`src/rtl/systolic_ctrl.sv`:
```
`timescale 1ns/1ps
// Sequencer for an NxN systolic MAC array: CLEAR, K feed cycles, skewed drain, DONE.
// Optional performance counters are built in when SYS_CTRL_PERF_EN is defined.
module systolic_ctrl #(
    parameter int N   = 2,
    parameter int K_W = 8
) (
    input  logic                    clk,
    input  logic                    rst,
    input  logic                    start,
    input  logic [K_W-1:0]          k_len,
    input  logic                    abort,
    output logic                    busy,
    output logic                    feed_req,
    output logic                    data_valid,
    output logic [N-1:0][N-1:0]     en_mult,
    output logic [N-1:0][N-1:0]     clr_mult,
    output logic [N-1:0][N-1:0]     en_accum,
    output logic [N-1:0][N-1:0]     clr_accum,
    output logic [N-1:0][N-1:0]     accum_start,
    output logic                    done,
    output logic                    result_valid,
`ifdef SYS_CTRL_PERF_EN
    output logic [2:0]              state_dbg,
    output logic [15:0]             perf_jobs,
    output logic [31:0]             perf_busy_cyc
`else
    output logic [2:0]              state_dbg
`endif
);

    localparam int T_W = K_W + 2;

    localparam logic [2:0] S_IDLE  = 3'd0;
    localparam logic [2:0] S_CLEAR = 3'd1;
    localparam logic [2:0] S_FEED  = 3'd2;
    localparam logic [2:0] S_DRAIN = 3'd3;
    localparam logic [2:0] S_DONE  = 3'd4;

    localparam logic [T_W-1:0] T_ONE     = T_W'(1);
    localparam logic [T_W-1:0] DRAIN_END = T_W'(2 * N - 2);

    logic [2:0]     state;
    logic [2:0]     state_n;
    logic [T_W-1:0] t;
    logic [T_W-1:0] t_n;
    logic [K_W-1:0] k_reg;
    logic [T_W-1:0] k_ext;
    logic           accept;
    logic           cancel;
    logic           active_n;

    logic [N-1:0][N-1:0] en_mult_n;
    logic [N-1:0][N-1:0] en_accum_n;
    logic [N-1:0][N-1:0] accum_start_n;

    assign k_ext     = {2'b00, k_reg};
    assign accept    = (state == S_IDLE) && start && !abort && (k_len != '0);
    assign cancel    = abort && (state != S_IDLE);
    assign state_dbg = state;

    // t counts from the first FEED cycle and keeps running through DRAIN.
    always_comb begin
        state_n = state;
        t_n     = '0;
        case (state)
            S_IDLE: begin
                if (accept) state_n = S_CLEAR;
            end
            S_CLEAR: begin
                state_n = cancel ? S_IDLE : S_FEED;
            end
            S_FEED: begin
                if (cancel) begin
                    state_n = S_IDLE;
                end else begin
                    t_n = t + T_ONE;
                    if (t == k_ext - T_ONE) state_n = S_DRAIN;
                end
            end
            S_DRAIN: begin
                if (cancel) begin
                    state_n = S_IDLE;
                end else begin
                    t_n = t + T_ONE;
                    if (t == k_ext + DRAIN_END) state_n = S_DONE;
                end
            end
            S_DONE: begin
                state_n = S_IDLE;
            end
            default: begin
                state_n = S_IDLE;
            end
        endcase
    end

    assign active_n = (state_n == S_FEED) || (state_n == S_DRAIN);

    // PE(i,j) sees operand k at t = i+j+k; its accumulator lags the multiplier by one cycle.
    always_comb begin
        logic [T_W-1:0] off;
        off           = '0;
        en_mult_n     = '0;
        en_accum_n    = '0;
        accum_start_n = '0;
        for (int i = 0; i < N; i++) begin
            for (int j = 0; j < N; j++) begin
                off = T_W'(i + j);
                if (active_n) begin
                    en_mult_n[i][j]     = (t_n >= off) && (t_n < off + k_ext);
                    en_accum_n[i][j]    = (t_n > off) && (t_n <= off + k_ext);
                    accum_start_n[i][j] = (t_n == off + T_ONE);
                end
            end
        end
    end

    always_ff @(posedge clk or posedge rst) begin
        if (rst) begin
            state        <= S_IDLE;
            t            <= '0;
            k_reg        <= '0;
            busy         <= 1'b0;
            feed_req     <= 1'b0;
            data_valid   <= 1'b0;
            en_mult      <= '0;
            clr_mult     <= '0;
            en_accum     <= '0;
            clr_accum    <= '0;
            accum_start  <= '0;
            done         <= 1'b0;
            result_valid <= 1'b0;
        end else begin
            state       <= state_n;
            t           <= t_n;
            if (accept) k_reg <= k_len;
            busy        <= (state_n != S_IDLE);
            feed_req    <= (state_n == S_FEED);
            data_valid  <= (state_n == S_FEED);
            clr_mult    <= (state_n == S_CLEAR) ? '1 : '0;
            clr_accum   <= (state_n == S_CLEAR) ? '1 : '0;
            en_mult     <= en_mult_n;
            en_accum    <= en_accum_n;
            accum_start <= accum_start_n;
            done        <= (state_n == S_DONE);
            if (accept || cancel) begin
                result_valid <= 1'b0;
            end else if (state_n == S_DONE) begin
                result_valid <= 1'b1;
            end
        end
    end

`ifdef SYS_CTRL_PERF_EN
    // Saturating counters; only rst clears them.
    always_ff @(posedge clk or posedge rst) begin
        if (rst) begin
            perf_jobs     <= '0;
            perf_busy_cyc <= '0;
        end else begin
            if (done && (perf_jobs != '1)) perf_jobs <= perf_jobs + 16'd1;
            if (busy && (perf_busy_cyc != '1)) perf_busy_cyc <= perf_busy_cyc + 32'd1;
        end
    end
`endif

endmodule

```
`config.mk`:
```
export PLATFORM = asap7
export DESIGN_NAME = systolic_ctrl
export DESIGN_NICKNAME = d
export VERILOG_FILES = /design/src/rtl/systolic_ctrl.sv
export SDC_FILE = /design/constraint.sdc
export NUM_CORES = 1
export LEC_CHECK = 0
export BUFFER_PORTS_ARGS = -buffer_cell BUFx2_ASAP7_75t_R
export CAP_MARGIN = 20
export CORE_UTILIZATION = 58
export CORNER = BC
export DETAILED_ROUTE_END_ITERATION = 7
export HOLD_SLACK_MARGIN = 15.0
export PLACE_DENSITY = 0.81
export RECOVER_POWER = 25
export SETUP_SLACK_MARGIN = 40.0
export SLEW_MARGIN = 20
export SYNTH_ARGS = -nofsm -noshare
export SYNTH_HDL_FRONTEND = slang
export SYNTH_SLANG_ARGS = --single-unit
export TNS_END_PERCENT = 50
```
`constraint.sdc`:
```
# times in ps, capacitances in fF
create_clock -name clk -period 770 [get_ports clk]
set_input_delay 38.5 -clock clk [delete_from_list [all_inputs] [get_ports clk]]
set_output_delay 38.5 -clock clk [all_outputs]
set_load 1 [all_outputs]
```
==> results of run 1 <==
stage by stage:
stage,setup slack (ps),std cells
after global placement,469,410
after global routing,450,419
final,452,419
after floorplan,515,350
after detailed placement,464,410
after CTS,462,419
worst max-delay path, cell delays in order, from the launching register on:
cell and delay, ps:
DFFASRHQNx1 53, INVx1 20, AND3x1 68, AND3x1 58
OR2x2 26, AND5x1 29, AND4x1 23, OA33x2 19
power groups by stage:
stage	clock network [W]	registers [W]	logic, W
final	0.0000433	0.0000615	0.0000844
after global routing	0.0000454	0.0000621	0.0000875
after CTS	0.0000434	0.0000614	0.0000839
after detailed placement	0	0.0000627	0.0000837
after global placement	0	0.0000626	0.0000831
after floorplan	0	0.0000515	0.0000906
what timing repair did:
item | CTS | global route
setup buffers | 0 | 0
endpoints found under the hold margin | 1 | 0
hold buffers | 1 | 0
cell usage after synthesis:
cell,count
NAND3x1,3
BUFx6f,4
AOI211x1,1
XOR2x1,2
BUFx3,8
OR2x2,12
NAND2x1,13
OA211x2,7
OA221x2,1
BUFx4f,1
OR5x1,4
MAJx2,3
NOR3x1,5
OR3x2,1
OAI22x1,2
OR4x1,5
AO32x1,5
AO22x1,1
TIEHIx1,1
AO21x1,10
OAI21x1,11
AO221x1,3
AOI21x1,8
OR3x1,15
NOR2x1,5
AND2x2,15
DFFASRHQNx1,32
AND3x1,18
XNOR2x1,1
AND4x1,6
AO31x2,2
BUFx2,26
XNOR2x2,18
OA33x2,2
XOR2x2,7
AND5x1,6
OA21x2,17
AOI22x1,1
NOR2x2,1
INVx1,36
logic make-up (layout without fill, tap and decap cells):
logic type,Yosys count,in the layout
other,1,32
DFF,32,32
buffers and inverters,75,84
and+or+nand+nor,109,109
AOI/OAI and AO/OA,71,71
xor gates and xnor gates,28,28
adders and majority gates,3,3
cell type report:
class | instances | area share
Sequential cell | 32 | 0.272
Tie cell | 32 | 0.0314
Multi-Input combinational cell | 211 | 0.538
Clock buffer | 7 | 0.0160
Clock inverter | 1 | 0.00164
Tap cell | 60 | 0.0393
Inverter | 36 | 0.0354
Timing Repair Buffer | 40 | 0.0655
per-layer routing:
layer	wire length, µm	vias to the layer above	share of wire
M5	20	0	0.027
M7	0	-	0
M3	373	180	0.49
M2	283	1643	0.38
M6	0	0	0
M1	-	1127	-
M4	78	34	0.10
worst max path at each step:
stage	end	slack, ps	cells past startpoint
2_1_floorplan	en_accum[3]$_DFF_PP0_	515	8
3_3_place_gp	en_accum[3]$_DFF_PP0_	469	7
3_5_place_dp	en_accum[3]$_DFF_PP0_	464	7
4_1_cts	en_accum[3]$_DFF_PP0_	462	7
5_1_grt	en_accum[3]$_DFF_PP0_	450	7
6_report	en_accum[3]$_DFF_PP0_	452	7
==> impl_results.md, run 1 <==
* R2r endpoint: en_accum[3]$_DFF_PP0_
* Required time worst endpoint at 797 ps
* TritonCTS clock tree: done
* Switching part of the total power at 0.397
* Hold Path End: k_reg[4]$_DFFE_PP0P_
* Post-synthesis sequential area ratio at 0.296
* Min cycle time layout at 318 ps
* Gp weighted congestion at 0.577
* Full die area at 108 µm²
* DPL Wire Length at 599 µm
* Ys Warns at 1
* Worst-Skew Late Latency at 38 ps
* Synth Instances at 319
* FF/Latch Area at 12.1 µm²
* Hold path start: k_len[4]
* Startpoint types: flip-flop
* Yosys top cell area share at 0.296
* Port Buffers at 39
* Inserted Diodes at 0
* FMAX at 3.14 GHz
* Worst hold stages at 3
* Internal Power at 0.000114 W
* Yosys top cell by area: DFFASRHQNx1
* Synthesized area at 41.0 µm²
* R2R Setup Slk at 452 ps
* Simple-Gate Fraction of Synth Area at 0.260
* Maximum vdd drop at 1340 µV
* Tot GR Track Use at 0.0857
* Largest cells by area after synthesis: DFFASRHQNx1, XNOR2x2, BUFx2, OA21x2, AND3x1
* Worst hold path type: in2reg
* Worst hold slack at 23.9 ps
* Clock transition at the registers of the reported paths at 23 ps
* Avg Inst Size Synth at 0.129 µm²
* Vias per std cell at 7.12
* Initial core utilization at 0.605
* Setup Skew at 3.78 ps
* Core area at 67.8 µm²
* Synthesis-stage register bit count at 32
* H-tree Lvls at 2
* Synth unique cells at 40
* Most frequent cells in the layout: BUFx2, INVx1, DFFASRHQNx1, TIEHIx1
* Total Neg Setup Slack at 0 ps
* Total power at 0.000189 W
* Critical setup path kind: reg2reg
* Worst setup EP type: flip-flop
* Global-route wire length before repair at 1200 µm
* MaxCap Viol Count at 0
* Via count at 2984
* Worst R2R Start: state_dbg[1]$_DFF_PP0_
* NetSw at 0.0000751 W
* Antenna viol nets, final at 0
* Status: completed
* Largest net degree at the start of global routing at 33
* # IOs at 40
* Largest register FFs at 10
* TritonRoute pass-1 iters at 4
* Fin. Hold Viols at 0
* RSZ-0062 raised after global routing: false
* Final instance area at 44.5 µm²
* Reg2reg path depth at 7
* Post-DP Area at 43.7 µm²
* Global route hottest layer: M2
* P_leak at 25.3 nW
* Final wirelength at 754 µm
* Adder-cell share of the synthesized area at 0.00960
* Die Wd at 10.4 µm
* Fill count at 391
* Iter 0 DRT Violations at 56
* Inserted Clock Buffers at 5
* Clk root buf: BUFx2
* Clk sinks at 32
* CTS Buffer Depth at 2
* Measured slew at the worst slew-check pin at 196 ps
* Fin util at 0.657
* Footprint of the multi-input gates at 24.0 µm²
* XOR/XNOR Fraction of Synth Area at 0.111
* Final nets at 370
* Routing usage on M4 at 0.0285
* Avg WL per Cell at 1.80 µm
* Critical path data arrival time at 345 ps
* Post-CTS sizing at 0
* Remaining DRCs at 0
* Worst Setup SP: state_dbg[1]$_DFF_PP0_
* # setup viols final at 0
* Area delta synth->final at 8.57%
* Share of layout cells above drive strength 1 at 0.373
* Comb pwr share at 0.446
* Power Dens Cells at 4250 nW/µm²
* Crit Path Max Fanout at 23
* Rel. slew slack at 0.387
* Sequential Power Share at 0.325
* Vias in the first global route at 2657
* M3 Usage GRT at 0.174
* Commonest non-fill, non-tap cell in the layout: BUFx2
* Row cnt at 30
* Clock power share at 0.229
* GRT overflow at 0
* Compound-Gate Fraction of Synth Area at 0.205
* Largest family of logic cells by synthesized area: simple AND/OR/NAND/NOR gates
* Period utilisation layout at 0.413
* Die extent in y at 10.4 µm
* M2 Usage GRT at 0.193
* Max-slew violation count at 0
No activity file was read; power rests on OpenSTA's default activity.
==> inputs of run 2 (changes only) <==
Clock period 770 ps to 304 ps, I/O delays scaled along.
==> run 2 against run 1 <==
Global-route usage grew 0.99 points. Sequential power grew 110%. First-iteration DRC count grew 29%. Utilization grew 6.7 points. Routed wire length grew 15%. Final area grew 10%. Critical path depth grew 1.
==> impl_results.md, run 2 (same netlist as run 1, synthesis figures left out) <==
* Status: completed
* Iter 0 DRT Violations at 72
* Most frequent cells in the layout: BUFx2, INVx1, BUFx3
* Port Buffers at 39
* Total power at 0.000490 W
* Largest register FFs at 10
* Commonest non-fill, non-tap cell in the layout: BUFx2
* Crit-path slowest cell: DFFASRHQNx1
* Worst hold slack at 23.1 ps
* Initial core utilization at 0.605
* Worst setup EP type: flip-flop
* CTS Buffer Depth at 2
* Required time worst endpoint at 329 ps
* Via count at 3189
* R2r endpoint: en_accum[3]$_DFF_PP0_
* Gp weighted congestion at 0.586
* Share of layout cells above drive strength 1 at 0.465
* RSZ-0062 raised after global routing: true
* Post-DP Area at 44.7 µm²
* Critical setup path kind: reg2reg
* TritonRoute pass-1 iters at 3
* Vias in the first global route at 2876
* Avg WL per Cell at 1.83 µm
* Final nets at 424
* Full die area at 108 µm²
* Maximum vdd drop at 2460 µV
* Clk sinks at 32
* Die Wd at 10.4 µm
* Fill count at 350
* Startpoint types: flip-flop
* Worst-Skew Late Latency at 38 ps
* Crit path largest cell delay at 61 ps
* Tot GR Track Use at 0.0956
* DPL Wire Length at 639 µm
* # IOs at 40
* Fin. Hold Viols at 0
* Clock transition at the registers of the reported paths at 23 ps
* Area delta synth->final at 19.6%
* Crit-path leading delay family: simple AND/OR/NAND/NOR gates
* Critical path data arrival time at 285 ps
* Core area at 67.8 µm²
* H-tree Lvls at 2
* Worst Setup SP: t[4]$_DFF_PP0_
* Vias per std cell at 6.74
* MaxCap Viol Count at 0
* GRT overflow at 0
* Min cycle time layout at 260 ps
* Row cnt at 30
* Measured slew at the worst slew-check pin at 199 ps
* Global-route wire length before repair at 1340 µm
* Total Neg Setup Slack at 0 ps
* Power Dens Cells at 10000 nW/µm²
* R2R Setup Slk at 44 ps
* Period utilisation layout at 0.855
* Antenna viol nets, final at 0
* # setup viols final at 0
* Inserted Diodes at 0
* Worst hold path type: in2reg
* Worst R2R Start: t[4]$_DFF_PP0_
* P_leak at 30.9 nW
* Ordered list of cells on the worst path: OR4x1 > BUFx3 > OR2x2 > AND3x2 > NAND2x1 > AND5x1 > AND4x1 > OA33x2
* Die extent in y at 10.4 µm
* Setup Skew at 3.45 ps
* Rel. slew slack at 0.377
* Clk root buf: BUFx2
* Inserted Clock Buffers at 5
* FMAX at 3.85 GHz
* Worst path bufs/invs at 1
* Final wirelength at 865 µm
* Worst path depth at 8
* Remaining DRCs at 0
* Reg2reg path depth at 8
* Critical Path End: en_accum[3]$_DFF_PP0_
* Max-slew violation count at 0
* Crit Path Max Fanout at 11
* Final instance area at 49.0 µm²
* Largest net degree at the start of global routing at 33
* TritonCTS clock tree: done
==> run 2: where the power goes <==
part           total [W]  switching, W  internal [W]
combinational   0.000260      0.000131      0.000129
clock          0.0000993     0.0000541     0.0000452
sequential      0.000131    0.00000998      0.000121
==> run 2: final cells by class <==
type | count | area [µm²] | area share
Tap cell | 60 | 1.75 | 0.0357
Timing Repair Buffer | 94 | 7.44 | 0.152
Tie cell | 32 | 1.40 | 0.0285
Inverter | 36 | 1.57 | 0.0321
Multi-Input combinational cell | 211 | 24.1 | 0.491
Sequential cell | 32 | 12.1 | 0.247
Clock buffer | 8 | 0.685 | 0.0140
==> run 2: worst min-delay path by stage <==
stage | startpoint | endpoint | slack (ps) | cells past startpoint
floorplan | k_len[2] | k_reg[2]$_DFFE_PP0P_ | 19 | 1
finish | start | k_reg[2]$_DFFE_PP0P_ | 23 | 4
CTS | start | k_reg[2]$_DFFE_PP0P_ | 21 | 4
global placement | k_len[2] | k_reg[2]$_DFFE_PP0P_ | 32 | 2
detailed placement | k_len[2] | k_reg[2]$_DFFE_PP0P_ | 32 | 2
global route | start | k_reg[2]$_DFFE_PP0P_ | 21 | 4
==> run 2: routing by layer <==
metal	routed length, µm	vias to the layer above	GRT usage
M7	0	-	0
M6	0	0	0
M5	23	0	0.0246
M4	82	25	0.0244
M3	455	206	0.205
M2	303	1721	0.209
M1	-	1237	-
==> run 2: timing repair <==
action / in CTS / in global routing
endpoints found under the hold margin: 9 / 0
setup buffers: 3 / 21
pin swaps: 1 / 5
setup endpoints to repair: 2 / 6
resized for setup: 2 / 3
hold buffers: 19 / 0
==> run 2: through the flow <==
stage	cells	worst slack, ps	util
6_report	473	44.1	0.723
5_1_grt	473	40.4	0.723
4_1_cts	452	40.5	0.694
3_5_place_dp	422	29.8	0.660
3_3_place_gp	422	34.6	0.660
2_1_floorplan	350	49.1	-
==> run 2: tightest hold or removal path: stages <==
cell and delay [ps]:
BUFx2 11, AND5x1 20, AO22x1 16, BUFx2 13
==> inputs of run 3 (changes only) <==
Settings changed: CORE_UTILIZATION 58 to 55, PLACE_DENSITY 0.81 to 0.78.
==> run 3 against run 2 <==
Utilization shrank 5.8 points. Routed wire length shrank 2.2%. Largest cell class unchanged. Register-to-register slack is essentially flat.
==> impl_results.md, run 3 (same netlist as run 1, synthesis figures left out) <==
* Clock power share at 0.215
* Switching part of the total power at 0.396
* Commonest non-fill, non-tap cell in the layout: BUFx2
* Required time worst endpoint at 329 ps
* Final nets at 409
* TritonCTS clock tree: done
* Worst Setup SP: t[3]$_DFF_PP0_
* Startpoint types: flip-flop
* Worst-Skew Late Latency at 39 ps
* Largest register FFs at 10
* P_leak at 28.6 nW
* Maximum vdd drop at 2540 µV
* Critical setup path kind: reg2reg
* DPL Wire Length at 640 µm
* Initial core utilization at 0.571
* TritonRoute pass-1 iters at 4
* Most frequent cells in the layout: BUFx2, INVx1, DFFASRHQNx1, TIEHIx1, BUFx3
* Tot GR Track Use at 0.0919
* Share of layout cells above drive strength 1 at 0.445
* Worst setup EP type: flip-flop
* Clock transition at the registers of the reported paths at 25 ps
* Avg WL per Cell at 1.84 µm
* Worst hold slack at 15.4 ps
* Port Buffers at 39
* Vias per std cell at 7.01
* Remaining DRCs at 0
* Total power at 0.000499 W
* Area delta synth->final at 16.6%
* Total Neg Setup Slack at 0 ps
* Inserted Clock Buffers at 5
* Core area at 71.9 µm²
* Crit Path Max Fanout at 7
* Iter 0 DRT Violations at 135
* Inserted Diodes at 0
* Worst hold path type: in2reg
* Setup Skew at 3.79 ps
* FMAX at 3.84 GHz
* Hold path start: abort
* Period utilisation layout at 0.857
* Sequential Power Share at 0.255
* Power Dens Cells at 10400 nW/µm²
* Largest net degree at the start of global routing at 33
* Critical path data arrival time at 286 ps
* Clk sinks at 32
* Max-slew violation count at 0
* Status: completed
* NetSw at 0.000198 W
* Layout Cells excl Fill at 460
* DP Cell Count at 424
* Fin. Hold Viols at 0
* Internal Power at 0.000301 W
* Row cnt at 31
* Gp weighted congestion at 0.579
* Clk root buf: BUFx2
* # IOs at 40
* Comb pwr share at 0.529
* # setup viols final at 0
* H-tree Lvls at 2
* Final wirelength at 846 µm
* CTS Buffer Depth at 2
* Vias in the first global route at 2838
* MaxCap Viol Count at 0
* RSZ-0062 raised after global routing: true
* Die extent in y at 10.6 µm
* Via count at 3226
* Measured slew at the worst slew-check pin at 195 ps
* Full die area at 113 µm²
* Worst R2R Start: t[3]$_DFF_PP0_
* Global-route wire length before repair at 1320 µm
* Min cycle time layout at 261 ps
* Antenna viol nets, final at 0
* GRT overflow at 0
* Final setup margin at 43.5 ps
* Die Wd at 10.6 µm
* Rel. slew slack at 0.391
* Dpl ws at 27.6 ps
-- run 3: cell types whose count changed in the layout (fill, tap and decap cells not counted), sizes merged --
| cell | change |
|---|---|
| INV | +1 |
| BUF | -16 |
-- run 3: layer usage --
metal	part of all wire	GRT usage	wire length, µm	vias up
M6	0	0	0	0
M5	0.021	0.0203	18	0
M2	0.35	0.205	296	1758
M3	0.51	0.195	430	229
M4	0.12	0.0249	99	31
M7	0	0	0	-
M1	-	-	-	1208
-- run 3: worst paths after layout --
| path | cells past startpoint | slack (ps) | to |
|---|---|---|---|
| max | 8 | 43 | en_accum[3]$_DFF_PP0_ |
| min | 5 | 15 | result_valid$_DFFE_PP0P_ |
| max reg2reg | 8 | 43 | en_accum[3]$_DFF_PP0_ |
| min reg2reg | 1 | 40 | result_valid$_DFFE_PP0P_ |
| max in group asynchronous | 2 | 249 | k_reg[7]$_DFFE_PP0P_ |
| min in group asynchronous | 2 | 23 | data_valid$_DFF_PP0_ |
-- run 3: cell type report --
type	instances	area [µm²]
multi-input cells	211	24.1
fillers	397	24.1
flip-flops and latches	32	12.1
repair buffers	79	6.08
well taps	62	1.81
inverters	36	1.57
tie cells	32	1.40
clock buffers	7	0.671
clock inverters	1	0.0729
-- run 3: stage by stage --
step                utilization  area, µm²
finish                    0.665       47.8
floorplan                     -       42.4
global route              0.665       47.8
CTS                       0.657       47.2
detailed placement        0.623       44.8
global placement          0.623       44.8
-- run 3: power groups by stage --
stage | clock network, W | logic (W) | registers [W]
2_1_floorplan | 0 | 0.000229 | 0.000131
3_3_place_gp | 0 | 0.000252 | 0.000131
3_5_place_dp | 0 | 0.000254 | 0.000131
4_1_cts | 0.000108 | 0.000261 | 0.000128
5_1_grt | 0.000112 | 0.000273 | 0.000128
6_report | 0.000107 | 0.000264 | 0.000127
-- run 3: what timing repair did --
item | in CTS | in global routing
resized for setup | 3 | 1
setup buffers | 3 | 7
hold endpoints to repair | 9 | 0
pin swaps | 1 | 1
setup endpoints to repair | 4 | 4
gates cloned | 0 | 0
hold buffers | 18 | 0
-- run 3: worst max-delay path: stages, from the launching register on --
cell	delay, ps
DFFASRHQNx1	48
BUFx3	23
OR5x1	41
XNOR2x2	29
NOR2x2	16
XOR2x1	25
OA211x2	32
NOR3x1	10
OA33x2	21
